===== src/rtl/fifo_stream_pkg.sv =====
// Shared types and constants for the FIFO burst streamer read-side drain engine.
package fifo_stream_pkg;

  typedef enum logic {
    S_IDLE,
    S_BURST
  } state_e;

  localparam int unsigned BUF_DEPTH = 3;
  localparam int unsigned PKT_CNT_W = 16;

  // Room for one more read: buffered beats plus the in-flight read must stay below BUF_DEPTH.
  function automatic logic can_pop(input logic [1:0] occ, input logic pend);
    return ({1'b0, occ} + {2'b0, pend}) < 3'(BUF_DEPTH);
  endfunction

endpackage


===== src/rtl/stream_out_buf.sv =====
// 3-entry synchronous circular buffer holding {last, data} beats between the FIFO read port and the stream output.
module stream_out_buf
  import fifo_stream_pkg::*;
#(
  parameter int unsigned WIDTH = 32
) (
  input  logic             clk,
  input  logic             rst_n,
  input  logic             flush,
  input  logic             push,
  input  logic             push_last,
  input  logic [WIDTH-1:0] push_data,
  input  logic             pop,
  output logic             valid,
  output logic             last,
  output logic [WIDTH-1:0] data,
  output logic [1:0]       occ
);

  typedef struct packed {
    logic             last;
    logic [WIDTH-1:0] data;
  } entry_t;

  entry_t     mem [BUF_DEPTH];
  logic [1:0] wr_ptr;
  logic [1:0] rd_ptr;
  logic [1:0] count;
  logic       push_ok;
  logic       pop_ok;

  function automatic logic [1:0] next_ptr(input logic [1:0] p);
    return (p == 2'(BUF_DEPTH - 1)) ? 2'd0 : p + 2'd1;
  endfunction

  assign pop_ok  = pop && (count != 2'd0);
  // A push into a full buffer is still legal when the head leaves in the same cycle.
  assign push_ok = push && ((count != 2'(BUF_DEPTH)) || pop_ok);

  always_ff @(posedge clk or negedge rst_n) begin
    if (!rst_n) begin
      for (int unsigned i = 0; i < BUF_DEPTH; i++) mem[i] <= '0;
      wr_ptr <= '0;
      rd_ptr <= '0;
      count  <= '0;
    end else if (flush) begin
      for (int unsigned i = 0; i < BUF_DEPTH; i++) mem[i] <= '0;
      wr_ptr <= '0;
      rd_ptr <= '0;
      count  <= '0;
    end else begin
      if (push_ok) begin
        mem[wr_ptr] <= '{last: push_last, data: push_data};
        wr_ptr      <= next_ptr(wr_ptr);
      end
      if (pop_ok) rd_ptr <= next_ptr(rd_ptr);
      case ({push_ok, pop_ok})
        2'b10:   count <= count + 2'd1;
        2'b01:   count <= count - 2'd1;
        default: count <= count;
      endcase
    end
  end

  assign valid = (count != 2'd0);
  assign last  = mem[rd_ptr].last;
  assign data  = mem[rd_ptr].data;
  assign occ   = count;

endmodule


===== src/rtl/fifo_burst_streamer.sv =====
// Drains a registered-output FIFO in whole BURST_LEN bursts onto a valid/ready stream with m_last per burst.
// Optional macro FIFO_STREAM_PKT_CNT_EN adds the pkt_count output counting completed packets.
module fifo_burst_streamer
  import fifo_stream_pkg::*;
#(
  parameter  int unsigned WIDTH      = 32,
  parameter  int unsigned FIFO_DEPTH = 16,
  parameter  int unsigned BURST_LEN  = 8,
  localparam int unsigned LVL_W      = $clog2(FIFO_DEPTH) + 1
) (
  input  logic             clk,
  input  logic             rst_n,
  input  logic             flush,
  input  logic             enable,
  input  logic [LVL_W-1:0] fifo_level,
  input  logic [WIDTH-1:0] fifo_data,
  output logic             fifo_pop,
  output logic             m_valid,
  input  logic             m_ready,
  output logic [WIDTH-1:0] m_data,
  output logic             m_last,
  output logic             busy
`ifdef FIFO_STREAM_PKT_CNT_EN
  ,
  output logic [PKT_CNT_W-1:0] pkt_count
`endif
);

  localparam int unsigned CNT_W = (BURST_LEN > 1) ? $clog2(BURST_LEN) : 1;

  state_e           state;
  state_e           state_nxt;
  logic [CNT_W-1:0] pop_cnt;
  logic             pend;
  logic             pend_last;
  logic             last_pop;
  logic [1:0]       occ;

  always_ff @(posedge clk or negedge rst_n) begin
    if (!rst_n)     state <= S_IDLE;
    else if (flush) state <= S_IDLE;
    else            state <= state_nxt;
  end

  // Every input here is registered, so fifo_pop has no path from m_ready.
  always_comb begin
    state_nxt = state;
    fifo_pop  = 1'b0;
    last_pop  = 1'b0;
    case (state)
      S_IDLE: begin
        if (enable && (fifo_level >= LVL_W'(BURST_LEN))) state_nxt = S_BURST;
      end
      S_BURST: begin
        fifo_pop = can_pop(occ, pend);
        last_pop = fifo_pop && (pop_cnt == CNT_W'(BURST_LEN - 1));
        if (last_pop) state_nxt = S_IDLE;
      end
      default: state_nxt = S_IDLE;
    endcase
  end

  always_ff @(posedge clk or negedge rst_n) begin
    if (!rst_n) begin
      pop_cnt   <= '0;
      pend      <= 1'b0;
      pend_last <= 1'b0;
    end else if (flush) begin
      pop_cnt   <= '0;
      pend      <= 1'b0;
      pend_last <= 1'b0;
    end else begin
      pend      <= fifo_pop;
      pend_last <= last_pop;
      if (state == S_IDLE) pop_cnt <= '0;
      else if (fifo_pop)   pop_cnt <= pop_cnt + 1'b1;
    end
  end

  stream_out_buf #(
    .WIDTH(WIDTH)
  ) u_buf (
    .clk      (clk),
    .rst_n    (rst_n),
    .flush    (flush),
    .push     (pend),
    .push_last(pend_last),
    .push_data(fifo_data),
    .pop      (m_ready),
    .valid    (m_valid),
    .last     (m_last),
    .data     (m_data),
    .occ      (occ)
  );

  assign busy = (state == S_BURST) || pend || (occ != 2'd0);

`ifdef FIFO_STREAM_PKT_CNT_EN
  always_ff @(posedge clk or negedge rst_n) begin
    if (!rst_n)                             pkt_count <= '0;
    else if (flush)                         pkt_count <= '0;
    else if (m_valid && m_ready && m_last)  pkt_count <= pkt_count + 1'b1;
  end
`endif

endmodule

===== config.mk =====
export PLATFORM = ihp-sg13g2
export DESIGN_NAME = fifo_burst_streamer
export DESIGN_NICKNAME = d
export VERILOG_FILES = /design/src/rtl/fifo_stream_pkg.sv /design/src/rtl/stream_out_buf.sv /design/src/rtl/fifo_burst_streamer.sv
export SDC_FILE = /design/constraint.sdc
export NUM_CORES = 1
export LEC_CHECK = 0
export BUFFER_PORTS_ARGS = -buffer_cell sg13g2_buf_2
export CAP_MARGIN = 20
export CORE_MARGIN = 35
export CORE_UTILIZATION = 33
export CTS_BUF_LIST = sg13g2_buf_8 sg13g2_buf_16
export DETAILED_ROUTE_END_ITERATION = 6
export PLACE_DENSITY = 0.65
export SLEW_MARGIN = 30
export SYNTH_ARGS = -nofsm -noshare
export SYNTH_HDL_FRONTEND = slang
export SYNTH_SLANG_ARGS = --single-unit

===== constraint.sdc =====
create_clock -name clk -period 1 [get_ports clk]
set_input_delay 0.2 -clock clk [delete_from_list [all_inputs] [get_ports clk]]
set_output_delay 0.2 -clock clk [all_outputs]
set_load 0.02 [all_outputs]

===== ihp-sg13g2_excerpts/config.mk =====
# Excerpt of ihp-sg13g2/config.mk
# The design's config.mk overrides what is set with ?=.
export DONT_USE_CELLS += \
sg13g2_lgcp_1 \
sg13g2_sighold \
sg13g2_slgcp_1 \
sg13g2_dfrbp_2
export IO_PLACER_V ?= Metal2
export IO_PLACER_H ?= Metal3
export MIN_ROUTING_LAYER    ?= Metal2
export MAX_ROUTING_LAYER    ?= Metal5

===== ihp-sg13g2_excerpts/tech.lef =====
# Excerpt of ihp-sg13g2/lef/sg13g2_tech.lef
LAYER Metal1
  TYPE ROUTING ;
  DIRECTION HORIZONTAL ;
  PITCH 0.42 ;
  WIDTH 0.16 ;
END Metal1
LAYER Metal2
  TYPE ROUTING ;
  DIRECTION VERTICAL ;
  PITCH 0.48 ;
  WIDTH 0.20 ;
END Metal2
LAYER Metal3
  TYPE ROUTING ;
  DIRECTION HORIZONTAL ;
  PITCH 0.42 ;
  WIDTH 0.20 ;
END Metal3
LAYER Metal4
  TYPE ROUTING ;
  DIRECTION VERTICAL ;
  PITCH 0.48 ;
  WIDTH 0.20 ;
END Metal4
LAYER Metal5
  TYPE ROUTING ;
  DIRECTION HORIZONTAL ;
  PITCH 0.42 ;
  WIDTH 0.20 ;
END Metal5
# Excerpt of ihp-sg13g2/lef/sg13g2_stdcell.lef
SITE CoreSite
  CLASS CORE ;
  SIZE 0.48 BY 3.78 ;
END CoreSite

===== ihp-sg13g2_excerpts/setRC.tcl =====
# Excerpt of ihp-sg13g2/setRC.tcl
# Resistance in kohm and capacitance in pF, per um of wire. Final timing uses extracted values instead.
set_layer_rc -layer Metal2 -resistance 2.53519E-03 -capacitance 1.69121E-04
set_layer_rc -layer Metal3 -resistance 1.54329E-03 -capacitance 1.82832E-04
set_layer_rc -layer Metal4 -resistance 6.31424E-04 -capacitance 1.66454E-04
set_layer_rc -layer Metal5 -resistance 6.84051E-04 -capacitance 8.57431E-05
set_wire_rc -signal -resistance 2.07259E-03 -capacitance 1.73072E-04
set_wire_rc -clock -resistance 2.48603E-03 -capacitance 1.44812E-04

===== ihp-sg13g2_excerpts/cells.lib =====
/* Parts of the Liberty data used for synthesis and timing (excerpt, values as in the source). It
   holds, for a selection of cell families, the type with the most instances after synthesis of run
   1. It also covers part of the worst setup path after synthesis of run 1. Delay tables are given
   for some arcs of that path, cut to the rows and columns near its slews and loads. Of an arc's
   conditions, only those that set its delay on the path are kept. Other cells, attributes and
   tables are omitted. */
/* ihp-sg13g2/lib/sg13g2_stdcell_typ_1p20V_25C.lib */
library (sg13g2_stdcell_typ_1p20V_25C) {
  delay_model : table_lookup;
  capacitive_load_unit (1,pf);
  leakage_power_unit : "1pW";
  time_unit : "1ns";
  voltage_unit : "1V";
  nom_temperature : 25;
  nom_voltage : 1.2;
  operating_conditions (sg13g2_stdcell_typ_1p20V_25C) {
    process : 1;
    temperature : 25;
    voltage : 1.2;
  }
  lu_table_template (TIMING_DELAY_7x7ds1) {
    variable_1 : input_net_transition;
    variable_2 : total_output_net_capacitance;
  }
  cell (sg13g2_a21oi_1) {
    area : 9.072;
    cell_leakage_power : 114.477;
    pin (Y) {
      direction : "output";
      function : "!((A1*A2)+B1)";
    }
    pin (A1) {
      direction : "input";
      capacitance : 0.00301392;
    }
    pin (A2) {
      direction : "input";
      capacitance : 0.00304949;
    }
    pin (B1) {
      direction : "input";
      capacitance : 0.00287829;
    }
  }
  cell (sg13g2_and4_1) {
    area : 14.5152;
    pin (X) {
      direction : "output";
      function : "(A*B*C*D)";
      timing () {
        related_pin : "D";
        timing_sense : positive_unate;
        timing_type : combinational;
        cell_rise (TIMING_DELAY_7x7ds1) {
          index_1 ("0.0186, 0.0966");
          index_2 ("0.001, 0.0234");
          values ( \
            "0.139669, 0.222515", \
            "0.167619, 0.250848" \
          );
        }
      }
    }
    pin (A) {
      direction : "input";
      capacitance : 0.00236977;
    }
    pin (B) {
      direction : "input";
      capacitance : 0.00249579;
    }
    pin (C) {
      direction : "input";
      capacitance : 0.00249119;
    }
    pin (D) {
      direction : "input";
      capacitance : 0.00249915;
    }
  }
  cell (sg13g2_buf_2) {
    area : 9.072;
    pin (X) {
      direction : "output";
      function : "A";
      timing () {
        related_pin : "A";
        timing_sense : positive_unate;
        timing_type : combinational;
        cell_rise (TIMING_DELAY_7x7ds1) {
          index_1 ("0.0186, 0.0966, 0.174");
          index_2 ("0.001, 0.0468");
          values ( \
            "0.0560683, 0.126202", \
            "0.0935084, 0.164723", \
            "0.117733, 0.190429" \
          );
        }
      }
    }
    pin (A) {
      direction : "input";
      capacitance : 0.00261926;
    }
  }
  cell (sg13g2_buf_8) {
    area : 23.5872;
    pin (X) {
      direction : "output";
      function : "A";
      timing () {
        related_pin : "A";
        timing_sense : positive_unate;
        timing_type : combinational;
        cell_rise (TIMING_DELAY_7x7ds1) {
          index_1 ("0.0186, 0.0966, 0.174");
          index_2 ("0.001, 0.1872");
          values ( \
            "0.0558704, 0.128711", \
            "0.0936785, 0.167695", \
            "0.118276, 0.194256" \
          );
        }
      }
    }
    pin (A) {
      direction : "input";
      capacitance : 0.00856578;
    }
  }
  cell (sg13g2_dfrbpq_1) {
    area : 48.9888;
    cell_leakage_power : 510.516;
    pin (Q) {
      direction : "output";
      function : "IQ";
    }
    pin (CLK) {
      direction : "input";
      capacitance : 0.00276968;
    }
    pin (D) {
      direction : "input";
      capacitance : 0.00141962;
    }
    pin (RESET_B) {
      direction : "input";
      capacitance : 0.00508666;
    }
    ff (IQ,IQN) {
      clear : "RESET_B'";
      clocked_on : "CLK";
      next_state : "D";
    }
  }
  cell (sg13g2_mux2_1) {
    area : 18.144;
    cell_leakage_power : 246.339;
    pin (X) {
      direction : "output";
      function : "(!S*A0)+(S*A1)";
      timing () {
        related_pin : "S";
        timing_sense : negative_unate;
        timing_type : combinational;
        when : "(A0 * !A1)";
        cell_fall (TIMING_DELAY_7x7ds1) {
          index_1 ("0.0186, 0.0966");
          index_2 ("0.001, 0.0234");
          values ( \
            "0.138607, 0.204684", \
            "0.171992, 0.237997" \
          );
        }
      }
    }
    pin (A0) {
      direction : "input";
      capacitance : 0.00278055;
    }
    pin (A1) {
      direction : "input";
      capacitance : 0.00288461;
    }
    pin (S) {
      direction : "input";
      capacitance : 0.00505031;
    }
  }
  cell (sg13g2_nand3b_1) {
    area : 12.7008;
    pin (Y) {
      direction : "output";
      function : "!(!A_N*B*C)";
      timing () {
        related_pin : "A_N";
        timing_sense : positive_unate;
        timing_type : combinational;
        cell_rise (TIMING_DELAY_7x7ds1) {
          index_1 ("0.0186, 0.0966, 0.174");
          index_2 ("0.001, 0.0234, 0.039");
          values ( \
            "0.0549079, 0.1195, 0.162832", \
            "0.088347, 0.153572, 0.19705", \
            "0.109583, 0.17525, 0.218786" \
          );
        }
      }
    }
    pin (A_N) {
      direction : "input";
      capacitance : 0.00222256;
    }
    pin (B) {
      direction : "input";
      capacitance : 0.00297309;
    }
    pin (C) {
      direction : "input";
      capacitance : 0.00298984;
    }
  }
  cell (sg13g2_nor2b_1) {
    area : 9.072;
    cell_leakage_power : 130.258;
    pin (Y) {
      direction : "output";
      function : "!(A+!B_N)";
    }
    pin (A) {
      direction : "input";
      capacitance : 0.00292348;
    }
    pin (B_N) {
      direction : "input";
      capacitance : 0.00226593;
    }
  }
}

* Word level (Yosys, flattened, before mapping)
Index checks and enable logic that the tools add are counted.
Operators by class: add/sub/neg operators 6, magnitude comparators 5, equality and inequality tests 7, multiplexer cells 27, bitwise logic cells 3, reductions and logical operators 12
Operator list (number):
- $mux W99 | 2
- $bwmux W99 | 1
- $mux W33 | 3
- $bmux W33 S2 | 1
- $demux W33 S2 | 1
- $mux W2 | 7
- $mux W3 | 3
- $mux W1 | 7
- $add A2 B1 Y2 const B | 3
- $eq A2 B2 Y1 const B | 3
- $ge A3 B3 Y1 const B | 2
- $not A2 Y3 | 2
- $reduce_bool A2 Y1 | 3
- $ge A5 B4 Y1 const B | 1
- $logic_and A1 B1 Y1 | 5
- $pmux W2 S2 | 1
- $add A2 B1 Y3 | 1
- $add A3 B1 Y3 const B | 1
- $eq A3 B3 Y1 const B | 1
- $logic_or A1 B1 Y1 | 3
- $lt A3 B1 Y1 const B | 1
- $lt A3 B2 Y1 const B | 1
- $ne A3 B3 Y1 const B | 1
- $reduce_bool A3 Y1 | 1
- 5 further kinds | 5
Storage, ports and cells: flip-flop bits (word level) 111

* Depth between registers and ports, before layout
Gate-level depths: netlist of run 1.
depth after elaboration 8, mapped depth 7, depth with buffers taken out 3

* By module
Synthesis of run 1 repeated with hierarchy kept, for this count alone.
Second synthesis, totals: cell total of the unflattened synthesis 576, area total of the unflattened synthesis 10839.2 µm²
Modules (own cells, without submodules):
- stream_out_buf | times used 1, cells an instance 547, area an instance 10325.8 µm²
- fifo_burst_streamer | times used 1, cells an instance 29, area an instance 513.5 µm²

* Worst setup path before layout of run 1
No wires, ideal clock.
path kind input-to-reg, from in m_ready, to reg u_buf.mem[10] (netlist name), library setup time 122 ps, data arrival time 902 ps, slack -24 ps, stages 7, path through buf_8 -> nand3b_1 -> buf_2 -> and4_1 -> buf_8 -> buf_8 -> mux2_1
Between the ends: word-level cells in the longest chain between the ends 4
Ends and longest elaborated chain:
- start: declaration | line fifo_burst_streamer.sv:19 | input logic m_ready,
- $logic_and A1 B1 Y1 | line stream_out_buf.sv:36 | assign pop_ok = pop && (count != 2'd0);
- $logic_or A1 B1 Y1 | line stream_out_buf.sv:38 | assign push_ok = push && ((count != 2'(BUF_DEPTH)) || pop_ok);
- $logic_and A1 B1 Y1 | line stream_out_buf.sv:38
- $reduce_bool A2 Y1 (no line)
- end signal: indexed assignment | line stream_out_buf.sv:53 | mem[wr_ptr] <= '{last: push_last, data: push_data};
- end: declaration | line stream_out_buf.sv:25 | entry_t mem [BUF_DEPTH];
No other way between the ends. A chain may end at the register's enable or synchronous reset.

* Worst setup path after layout of run 1
from reg u_buf.rd_ptr[0], to out m_data[22]
Between the ends: word-level cells in the longest chain between the ends 4
Ends and longest elaborated chain:
- start: declaration | line stream_out_buf.sv:27 | logic [1:0] rd_ptr;
- start signal: assignment | line stream_out_buf.sv:56 | if (pop_ok) rd_ptr <= next_ptr(rd_ptr);
- $not A2 Y3 (not written as such) | line stream_out_buf.sv:67 | assign data = mem[rd_ptr].data;
- $bmux W33 S2 | line stream_out_buf.sv:67
- $mux W33 (2 in series)
- end: declaration | line fifo_burst_streamer.sv:20 | output logic [WIDTH-1:0] m_data,
No other way between the ends. The select of a mux whose other input is x is not followed.

* Cells and area after synthesis of run 1, for the excerpt's cell types
Instances and area:
- nor2b_1 | number 168, area of all instances 1524.1 µm²
- dfrbpq_1 | number 111, area of all instances 5437.8 µm²
- mux2_1 | number 100, area of all instances 1814.4 µm²
- a21oi_1 | number 39, area of all instances 353.8 µm²
- buf_2 | number 10, area of all instances 90.7 µm²
- buf_8 | number 5, area of all instances 117.9 µm²
- nand3b_1 | number 2, area of all instances 25.4 µm²
- and4_1 | number 1, area of all instances 14.5 µm²
- types not in the excerpt (17) | number 139, area of all instances 1408.0 µm²
- total | number 575, area of all instances 10786.6 µm²

* Cell delays on the worst setup path before layout of run 1
No wires, ideal clock.
Launch: path kind input-to-reg, input arrival 0.2000 ns
Arc by arc:
- buf_8 | timing arc A to X, edge in and out rise to rise, input transition 0.0000 ns, output load 0.0210 pF, cell delay 0.0546 ns
- nand3b_1 | timing arc A_N to Y, edge in and out rise to rise, input transition 0.0231 ns, output load 0.0027 pF, cell delay 0.0616 ns
- buf_2 | timing arc A to X, edge in and out rise to rise, input transition 0.0345 ns, output load 0.0145 pF, cell delay 0.0844 ns
- and4_1 | timing arc D to X, edge in and out rise to rise, input transition 0.0417 ns, output load 0.0087 pF, cell delay 0.1765 ns
- buf_8 | timing arc A to X, edge in and out rise to rise, input transition 0.0607 ns, output load 0.0414 pF, cell delay 0.0922 ns
- buf_8 | timing arc A to X, edge in and out rise to rise, input transition 0.0356 ns, output load 0.0510 pF, cell delay 0.0837 ns
- mux2_1 | timing arc S to X, edge in and out rise to fall, input transition 0.0392 ns, output load 0.0014 pF, cell delay 0.1487 ns
End of the path: data arrival time 0.9018 ns, required time 0.8781 ns, slack -0.0238 ns

==> run summary, run 1 <==
## Drt
- **Vias** 4264
- **Vias/cell** 5.567
- **mean routed wirelength per cell** 28.02 um
- **Antenna Violating Nets Remaining** 0
- **first-pass iteration count of the detailed router** 6
- **wire length reported by the detailed router** 21460 um
- **First DRT Iteration DRCs** 126
- **DRC Markers** 0

## Status
- **violated checks** max-fanout violations, negative setup slack
- **status** finished, violations left

## Critical path
- **largest fanout on the critical path** 8
- **worst setup path class** flop to output pin
- **worst path cell trace** buf_8 -> buf_8 -> nor2b_1 -> a21oi_1 -> o21ai_1 -> buf_2
- **Worst Path Required** 800 ps
- **WP buf/inv** 3
- **R2R cell count** 8
- **max incr delay on CP** 230 ps
- **critical path's most frequent cell** sg13g2_buf_8
- **type of destination of the critical path** output pin
- **startpoint class of the critical path** flop
- **Worst path slowest cell** sg13g2_dfrbpq_2
- **WP data arrival** 1090 ps
- **total stage count of the critical path** 6
- **kind of cell adding the most delay to the critical path** buffers and inverters

## Floorplanning
- **top-level I/O count** 78
- **Site Rows** 47
- **Die Ht** 250.8 um
- **starting density of the core** 33.64%
- **die width** 250.8 um
- **tap cells** 0
- **total core area** 0.03206 mm^2
- **die footprint** 0.06290 mm^2

## STA
- **Setup Viol. Count Final** 117
- **final hold viol count** 0
- **number of max-fanout violations in the final report** 1
- **final worst slack** -289.9 ps
- **maximum clock frequency** 0.7752 GHz
- **worst setup skew after layout** 33.99 ps
- **post-route fraction of the period consumed by the critical path** 129.0%
- **relative slew slack** 92.43%
- **transition time of the tightest slew-check pin** 189.9 ps
- **final count of pins violating max slew** 0
- **shortest clock period the worst path allows after layout** 1290 ps
- **RSZ-0062 raised after global routing** yes

## Final layout
- **flip-flop and latch area** 0.005443 mm^2
- **area used by multi-input combinational logic** 0.004752 mm^2
- **final instance area** 0.01438 mm^2
- **fraction of layout cells with a size suffix above 1** 29.50%
- **final net count** 809
- **final core utilization** 44.83%
- **layout-stage area growth over the synthesis result** 33.27%
- **Antenna diodes** 0
- **count of fill cells added during filler insertion** 1856

## Clock network
- **count of hold-fix buffers inserted at cts** 0
- **number of buffers on the longest clock path** 2
- **number of clock buffers inserted by TritonCTS** 17
- **total clock sinks** 111
- **Root Buffer Master** sg13g2_buf_8
- **TritonCTS clock tree** done
- **Reg clk slew, reported paths** 30 ps
- **Clk Latency, worst-skew pair** 320 ps
- **Max H-tree Level** 4

## Flow run
- **# Max-Cap Violations** 0

## GRT
- **maximum number of pins on one net before global-route repair** 17
- **global-route wire length before repair** 32150 um
- **antenna violations before repair** 0
- **vias in the first global route** 4621
- **gr busiest metal** Metal2
- **Metal4 usage in global routing** 0%
- **GRT Metal3 Usage** 7.763%
- **Metal2 Use GR** 11.00%
- **overflow left after global routing** 0
- **global-route total usage across every layer** 4.613%

## Placed design
- **pre-CTS setup slack** -150.2 ps
- **weighted congestion reported at the end of routability-driven placement** 0.5169
- **input/output buffers** 74
- **half-perimeter wire length of the detailed placement result** 16070 um
- **Placed Instance Area** 0.01239 mm^2

## Logic synthesis
- **Avg Cell Area, Syn** 18.76 um^2
- **synthesized area** 0.01079 mm^2
- **most area-hungry cell type in the Yosys netlist** sg13g2_dfrbpq_1
- **Yosys top cell area share** 50.41%
- **flop and latch count out of synthesis** 111
- **synthesized net count** 617
- **synth cell count leaders** 168 x sg13g2_nor2b_1, 111 x sg13g2_dfrbpq_1, 100 x sg13g2_mux2_1
- **cell types occupying the most area after synthesis** sg13g2_dfrbpq_1 50%, sg13g2_mux2_1 17%, sg13g2_nor2b_1 14%
- **post-synth cell types** 25
- **Mapped Cells** 575
- **Syn. warnings** 1
- **most numerous cell in the Yosys netlist** sg13g2_nor2b_1
- **Post-synth top flop** sg13g2_dfrbpq_1
- **share of synthesized area occupied by flip-flops and latches** 50.41%

## Power
- **static power due to leakage** 1234 nW
- **Peak VDD IR** 9058 uV
- **Pwr Density** 738.5 mW/mm^2

## Hold path
- **Tightest Hold Check Type** input pin to flop
- **Worst Hold Depth** 3

==> worst paths after layout <==
check                                 from             to  slack [ps]
setup / recovery           u_buf.rd_ptr[0]     m_data[22]        -290
hold / removal                      enable          state          90
setup reg to reg              u_buf.occ[0]  u_buf.mem[58]         -90
hold reg to reg                 pop_cnt[0]     pop_cnt[1]         340
max in group asynchronous            rst_n  u_buf.mem[72]         490
min in group asynchronous            rst_n  u_buf.mem[12]         150
==> what timing repair did <==
item                                    4_1_cts  5_1_grt
endpoints found under the setup margin       67       80
setup buffers                                12       22
gates resized for setup                      53       57
pin swaps                                    12       19
==> cells in the final DEF (no fill, tap or decap), types with 3 or more instances in the layout <==
| master | instances |
|---|---|
| sg13g2_nor2b_1 | 153 |
| sg13g2_nand2_1 | 21 |
| sg13g2_a21oi_2 | 9 |
| sg13g2_nor2_1 | 3 |
| sg13g2_buf_1 | 57 |
| sg13g2_inv_1 | 7 |
| sg13g2_buf_8 | 47 |
| sg13g2_dfrbpq_1 | 108 |
| sg13g2_buf_2 | 91 |
| sg13g2_a21o_1 | 3 |
| sg13g2_nor2b_2 | 15 |
| sg13g2_buf_16 | 37 |
| sg13g2_nand2_2 | 14 |
| sg13g2_nand4_1 | 3 |
| sg13g2_a21oi_1 | 30 |
| sg13g2_mux2_1 | 100 |
| sg13g2_and2_1 | 5 |
| sg13g2_o21ai_1 | 39 |
| sg13g2_buf_4 | 8 |
| sg13g2_dfrbpq_2 | 3 |
==> power by group <==
| group | internal (W) | total [W] | switching, W |
|---|---|---|---|
| clock | 0.00240 | 0.00362 | 0.00122 |
| combinational | 0.000485 | 0.000853 | 0.000368 |
| sequential | 0.00611 | 0.00614 | 0.0000276 |
==> flip-flops by register name, summed over array words and instances, names as in the netlist <==
name          flops
u_buf.rd_ptr      2
pend_last         1
u_buf.mem        99
pop_cnt           3
u_buf.wr_ptr      2
state             1
u_buf.occ         2
pend              1
==> logic make-up after synthesis <==
family	count (synthesis)	synth area share (%)
compound gates	83	7.183
xor+xnor	1	0.1346
buf+inv	56	6.981
flops	111	50.41
mux	100	16.82
simple gates	224	18.47
==> metal layers <==
layer	part of all wire, %	wire [um]
Metal2	54	11560
Metal3	46	9766
Metal4	0.63	135
Metal5	0	0
==> metrics by stage <==
stage | hold slack [ps] | TNS [ps] | std cells | power, W
after detailed placement | 325.7 | -8160 | 715 | 0.006918
after floorplan | 297.0 | 0 | 575 | 0.006567
final | 93.79 | -12080 | 766 | 0.01062
after global routing | 57.99 | -13980 | 766 | 0.01096
after global placement | 327.9 | -6346 | 713 | 0.006910
after CTS | 68.42 | -11230 | 745 | 0.01061
==> worst register-to-register path, stage by stage (launching register included) <==
cell             delay (ps)
sg13g2_dfrbpq_2         200
sg13g2_buf_1             70
sg13g2_nand3b_1         150
sg13g2_nand4_1           80
sg13g2_buf_2            120
sg13g2_buf_16           100
sg13g2_buf_16            70
sg13g2_buf_16            70
sg13g2_mux2_1           150
==> cell type report <==
cell class	count	area share, %
Clock buffer	17	5.213
Multi-Input combinational cell	408	33.06
Sequential cell	111	37.86
Clock inverter	1	0.03786
Inverter	6	0.2272
Timing Repair Buffer	223	23.60
Power figures use the tool's default switching activity.
==> run 2: changes to the inputs <==
--- a/config.mk
+++ b/config.mk
@@ -9,7 +9,7 @@
 export CAP_MARGIN = 20
 export CORE_MARGIN = 35
 export CORE_UTILIZATION = 33
-export CTS_BUF_LIST = sg13g2_buf_8 sg13g2_buf_16
+export CTS_BUF_LIST = sg13g2_buf_2
 export DETAILED_ROUTE_END_ITERATION = 6
 export PLACE_DENSITY = 0.65
 export SLEW_MARGIN = 30
==> run 2 against run 1 <==
- the flow still finishes with violations (max-fanout violations, negative setup slack)
- non-clock buffer count down 11
- sequential share of layout area up 2.4 points
- worst setup slack worse by 69 ps
- die area unchanged
- sequential cell count unchanged
- clock skew down 21 ps
- via count down 0.56%
- clock-buffer cell count unchanged
- clock power down 67%
- register-to-register slack about the same
- sequential power down 1%
- critical path type unchanged
- first-iteration DRC count down 4.0%
- largest power group unchanged
==> run summary, run 2 (synthesis gave the netlist of run 1 again) <==
## Power
- **Peak VDD IR** 4211 uV
- **part of the power in the clock network** 14.9%
- **power spent charging and discharging nets** 0.001257 W
- **Sw Share** 15.55%
- **Pwr Density** 598.8 mW/mm^2
- **internal power** 0.006828 W
- **total power** 0.008086 W
- **combinational cell fraction of total power** 10.2%
- **static power due to leakage** 1260 nW
- **sequential share of power** 74.9%

## GRT
- **Metal4 usage in global routing** 0%
- **GRT Metal3 Usage** 7.763%
- **overflow left after global routing** 0
- **gr busiest metal** Metal2
- **maximum number of pins on one net before global-route repair** 17
- **Metal2 Use GR** 10.83%
- **global-route wire length before repair** 32010 um
- **antenna violations before repair** 0
- **global-route total usage across every layer** 4.575%
- **vias in the first global route** 4649

## Floorplanning
- **tap cells** 0
- **total core area** 0.03206 mm^2
- **die footprint** 0.06290 mm^2
- **top-level I/O count** 78
- **starting density of the core** 33.64%
- **Die Ht** 250.8 um
- **Site Rows** 47
- **die width** 250.8 um

## Critical path
- **Worst Path Required** 800 ps
- **max incr delay on CP** 250 ps
- **startpoint class of the critical path** flop
- **type of destination of the critical path** output pin
- **worst setup path class** flop to output pin
- **worst path cell trace** buf_8 -> buf_16 -> nor2b_1 -> a21oi_1 -> o21ai_1 -> buf_2
- **WP data arrival** 1160 ps
- **largest fanout on the critical path** 8
- **Worst path slowest cell** sg13g2_dfrbpq_2

## Drt
- **Vias/cell** 5.616
- **first-pass iteration count of the detailed router** 4
- **Vias** 4240
- **First DRT Iteration DRCs** 121
- **Antenna Violating Nets Remaining** 0
- **wire length reported by the detailed router** 21280 um
- **DRC Markers** 0
- **mean routed wirelength per cell** 28.19 um

## STA
- **final worst slack** -359.0 ps
- **maximum clock frequency** 0.7359 GHz
- **Hold Worst Slack** 72.72 ps
- **worst setup skew after layout** 13.11 ps
- **number of max-fanout violations in the final report** 1
- **shortest clock period the worst path allows after layout** 1359 ps
- **setup_tns** -16080 ps
- **relative slew slack** 91.94%
- **final count of pins violating max slew** 0
- **transition time of the tightest slew-check pin** 202.2 ps
- **RSZ-0062 raised after global routing** yes
- **Setup Viol. Count Final** 121
- **final hold viol count** 0
- **post-route fraction of the period consumed by the critical path** 135.9%

## Hold path
- **Tightest Hold Check Type** input pin to flop

## Status
- **violated checks** max-fanout violations, negative setup slack
- **status** finished, violations left

## Flow run
- **# Max-Cap Violations** 0

## Placed design
- **half-perimeter wire length of the detailed placement result** 16070 um
- **weighted congestion reported at the end of routability-driven placement** 0.5169
- **input/output buffers** 74
- **pre-CTS setup slack** -150.2 ps

## Clock network
- **number of buffers on the longest clock path** 2
- **TritonCTS clock tree** done
- **Clk Latency, worst-skew pair** 370 ps
- **Root Buffer Master** sg13g2_buf_2
- **Max H-tree Level** 4
- **Reg clk slew, reported paths** 70 ps
- **total clock sinks** 111
- **number of clock buffers inserted by TritonCTS** 17

## Final layout
- **largest registers** u_buf.mem: 99 flops, pop_cnt: 3 flops
- **Antenna diodes** 0
- **leading cell type in the layout, fill and taps excluded** sg13g2_nor2b_1
- **leading cell types in the layout, fill and taps excluded** 150 x sg13g2_nor2b_1, 109 x sg13g2_buf_2, 108 x sg13g2_dfrbpq_1
- **flip-flop count of the largest register after layout** 99
- **final core utilization** 42.12%
- **final net count** 798
- **fraction of layout cells with a size suffix above 1** 30.20%
- **Top reg by flops** u_buf.mem
- **layout-stage area growth over the synthesis result** 25.20%

run 2: cell types whose count changed in the layout (fill, tap and decap cells not counted):
cell | before | now
sg13g2_dlygate4sd3_1 | 0 | 3
sg13g2_buf_16 | 37 | 17
sg13g2_buf_2 | 91 | 109
sg13g2_nor2b_2 | 15 | 18
sg13g2_nor2b_1 | 153 | 150
sg13g2_nand2_2 | 14 | 24
sg13g2_nand2_1 | 21 | 11
sg13g2_buf_1 | 57 | 53
sg13g2_buf_8 | 47 | 39
sg13g2_a21oi_2 | 9 | 8
sg13g2_a21oi_1 | 30 | 31
run 2: cell type report:
| class | instances | area (um^2) |
|---|---|---|
| timing repair buffer | 212 | 3075 |
| inverter | 6 | 32.66 |
| multi-input combinational | 408 | 4794 |
| clock inverter | 1 | 5.443 |
| sequential | 111 | 5443 |
| clock buffer | 17 | 154.2 |
| fill | 1927 | 18560 |
run 2: through the flow:
step,cell area (um^2),cells
2_1_floorplan,10790,575
6_report,13500,755
4_1_cts,13250,751
5_1_grt,13500,755
3_5_place_dp,12390,715
3_3_place_gp,12380,713
run 2: power groups by stage:
stage / combinational (W) / sequential (W) / clock [W]
3_3_place_gp: 0.000719 / 0.00619 / 0
3_5_place_dp: 0.000726 / 0.00619 / 0
4_1_cts: 0.000807 / 0.00605 / 0.00127
5_1_grt: 0.000896 / 0.00604 / 0.00141
2_1_floorplan: 0.000383 / 0.00618 / 0
6_report: 0.000826 / 0.00606 / 0.00120
run 2: final timing paths:
kind / depth (start not counted) / endpoint / startpoint / slack [ps]
max in group asynchronous: 4 / u_buf.mem[39] / rst_n / 190
max: 6 / m_data[22] / u_buf.rd_ptr[0] / -360
max reg2reg: 7 / u_buf.mem[85] / u_buf.occ[1] / -80
min reg2reg: 2 / pop_cnt[1] / pop_cnt[0] / 340
min in group asynchronous: 2 / u_buf.mem[12] / rst_n / 440
min: 3 / state / fifo_level[3] / 70
run 2: layer usage:
layer | share of wire [%] | routed length (um) | vias up
Metal5 | 0 | 0 | -
Metal4 | 1.1 | 238 | 0
Metal3 | 46 | 9692 | 41
Metal2 | 53 | 11350 | 1845
Metal1 | - | - | 2354
run 2: repair_timing:
action                                 CTS  global route
resized for setup                       68            37
endpoints found under the hold margin    1             2
pin swaps                               21            22
setup buffers                           17             2
cloned                                   0             0
setup endpoints to repair               68           136
hold buffers                             1             2
run 2: critical path, delay by kind of cell (launching register included):
kind / cells / cell delay (ps)
compound gates: 2 / 160
simple gates: 1 / 50
buf+inv: 3 / 330
flops: 1 / 250
==> run 3: changes to the inputs <==
--- a/config.mk
+++ b/config.mk
@@ -7,11 +7,15 @@
 export LEC_CHECK = 0
 export BUFFER_PORTS_ARGS = -buffer_cell sg13g2_buf_2
 export CAP_MARGIN = 20
+export CELL_PAD_IN_SITES_DETAIL_PLACEMENT = 1
+export CELL_PAD_IN_SITES_GLOBAL_PLACEMENT = 1
 export CORE_MARGIN = 35
 export CORE_UTILIZATION = 33
 export CTS_BUF_LIST = sg13g2_buf_2
 export DETAILED_ROUTE_END_ITERATION = 6
-export PLACE_DENSITY = 0.65
+export MAX_ROUTING_LAYER = Metal4
+export PLACE_DENSITY = 0.74
+export REMOVE_ABC_BUFFERS = 1
 export SLEW_MARGIN = 30
 export SYNTH_ARGS = -nofsm -noshare
 export SYNTH_HDL_FRONTEND = slang
==> run 3 against run 2 <==
- the run still ends with max-fanout violations, negative setup slack unresolved
- global-route usage rose by 2.6 points
- clock power grew 8%
- design area rose by 1.5%
- non-clock buffer count increased by 7
- critical endpoint is now m_data[23]
- largest cell class unchanged
- highest routed layer unchanged
==> run summary, run 3 (synthesis gave the netlist of run 1 again) <==
## Critical path
- **max incr delay on CP** 240 ps
- **Worst path slowest cell** sg13g2_dfrbpq_2
- **startpoint class of the critical path** flop
- **worst path cell trace** buf_8 -> buf_16 -> buf_16 -> nor2b_2 -> a21oi_2 -> o21ai_1 -> buf_2
- **critical path's most frequent cell** sg13g2_buf_16
- **largest fanout on the critical path** 6
- **type of destination of the critical path** output pin
- **kind of cell adding the most delay to the critical path** buffers and inverters
- **WP data arrival** 1200 ps
- **Worst Path Required** 800 ps
- **worst setup path class** flop to output pin
- **WP buf/inv** 4

## Placed design
- **pre-CTS setup slack** -132.2 ps
- **input/output buffers** 74
- **Placed Instance Area** 0.01239 mm^2
- **half-perimeter wire length of the detailed placement result** 18720 um
- **weighted congestion reported at the end of routability-driven placement** 0.6385
- **total instance count after detailed placement** 719

## Floorplanning
- **Site Rows** 47
- **starting density of the core** 33.64%
- **tap cells** 0
- **total core area** 0.03206 mm^2
- **die width** 250.8 um
- **Die Ht** 250.8 um
- **die footprint** 0.06290 mm^2
- **top-level I/O count** 78

## Drt
- **wire length reported by the detailed router** 24940 um
- **Vias** 4561
- **DRC Markers** 0
- **First DRT Iteration DRCs** 199
- **first-pass iteration count of the detailed router** 4
- **Antenna Violating Nets Remaining** 0
- **Vias/cell** 5.986
- **mean routed wirelength per cell** 32.73 um

## GRT
- **overflow left after global routing** 0
- **global-route wire length before repair** 37100 um
- **vias in the first global route** 5101
- **maximum number of pins on one net before global-route repair** 17
- **global-route total usage across every layer** 7.210%
- **antenna violations before repair** 0

## Clock network
- **Clk Latency, worst-skew pair** 380 ps
- **number of buffers on the longest clock path** 2
- **total clock sinks** 111
- **TritonCTS clock tree** done
- **Max H-tree Level** 4
- **Reg clk slew, reported paths** 100 ps
- **Root Buffer Master** sg13g2_buf_2
- **number of clock buffers inserted by TritonCTS** 17

## Power
- **total power** 0.008195 W
- **static power due to leakage** 1187 nW
- **Pwr Density** 597.8 mW/mm^2
- **Peak VDD IR** 10170 uV

## STA
- **shortest clock period the worst path allows after layout** 1396 ps
- **number of max-fanout violations in the final report** 1
- **post-route fraction of the period consumed by the critical path** 139.6%
- **Setup Viol. Count Final** 133
- **final worst slack** -396.1 ps
- **RSZ-0062 raised after global routing** yes
- **relative slew slack** 91.81%
- **maximum clock frequency** 0.7163 GHz
- **worst setup skew after layout** 17.98 ps
- **transition time of the tightest slew-check pin** 205.4 ps
- **final count of pins violating max slew** 0
- **final hold viol count** 0

## Final layout
- **leading cell type in the layout, fill and taps excluded** sg13g2_nor2b_1
- **final instance area** 0.01371 mm^2
- **fraction of layout cells with a size suffix above 1** 30.84%
- **leading cell types in the layout, fill and taps excluded** 156 x sg13g2_nor2b_1, 115 x sg13g2_buf_2, 107 x sg13g2_dfrbpq_1
- **Antenna diodes** 0
- **flip-flop count of the largest register after layout** 99
- **Top reg by flops** u_buf.mem
- **largest registers** u_buf.mem: 99 flops, pop_cnt: 3 flops
- **final net count** 805
- **Layout Cells excl Fill** 762
- **final core utilization** 42.76%
- **layout-stage area growth over the synthesis result** 27.10%

## Status
- **violated checks** max-fanout violations, negative setup slack
- **status** finished, violations left

## Flow run
- **# Max-Cap Violations** 0

## Hold path
- **Tightest Hold Check Type** input pin to flop

run 3: changes by cell type in the layout (fill, tap and decap cells not counted), moves of 2 or more:
cell / before / now
sg13g2_buf_16: 17 / 19
sg13g2_nor2b_2: 18 / 12
sg13g2_a21oi_2: 8 / 11
sg13g2_nand2_2: 24 / 18
sg13g2_buf_2: 109 / 115
sg13g2_nor2b_1: 150 / 156
sg13g2_buf_4: 8 / 10
sg13g2_a21oi_1: 31 / 28
sg13g2_buf_1: 53 / 46
sg13g2_nand2_1: 11 / 17
sg13g2_buf_8: 39 / 45
sg13g2_dlygate4sd3_1: 3 / 1
run 3: per-stage QoR:
step,setup TNS (ps),hold slack [ps]
2_1_floorplan,-125790,252.7
3_3_place_gp,-6184,316.8
3_5_place_dp,-8380,345.6
4_1_cts,-18830,44.06
5_1_grt,-33910,11.34
6_report,-21690,62.71
run 3: timing repair:
| action | 4_1_cts | 5_1_grt |
|---|---|---|
| hold endpoints to repair | 1 | 0 |
| cloned | 0 | 0 |
| hold buffers | 1 | 0 |
| setup buffers | 23 | 9 |
| gates resized for setup | 66 | 53 |
| setup endpoints to repair | 71 | 142 |
| pin swaps | 19 | 16 |
run 3: layer usage:
metal | wire, um | global-route usage, %
Metal5 | 0 | -
Metal4 | 236 | 0
Metal3 | 10900 | 8.512
Metal2 | 13810 | 12.78
run 3: power by group:
part / internal, W / switching [W]
Combinational: 0.000474 / 0.000385
Clock: 0.000339 / 0.000951
Sequential: 0.00602 / 0.0000304
Total: 0.00683 / 0.00137
run 3: tightest hold or removal path: cells and delay by family:
| kind | cells | cell delay [ps] |
|---|---|---|
| buf+inv | 1 | 60 |
| compound gates | 2 | 160 |
run 3: path summary, 6_finish.rpt:
check	startpoint	end	slack, ps	depth (start not counted)
max	u_buf.rd_ptr[0]	m_data[23]	-400	7
min	fifo_level[4]	state	60	3
max reg2reg	u_buf.occ[1]	u_buf.mem[27]	-140	7
min reg2reg	pop_cnt[0]	pop_cnt[1]	380	2
max in group asynchronous	rst_n	u_buf.mem[92]	570	3
min in group asynchronous	rst_n	u_buf.mem[76]	200	2
run 3: layout make-up:
cell class | count | area (um^2)
timing repair buffer | 219 | 3308
inverter | 6 | 32.66
clock buffer | 17 | 154.2
multi-input combinational | 408 | 4765
clock inverter | 1 | 5.443
fill | 2142 | 18350
sequential | 111 | 5445
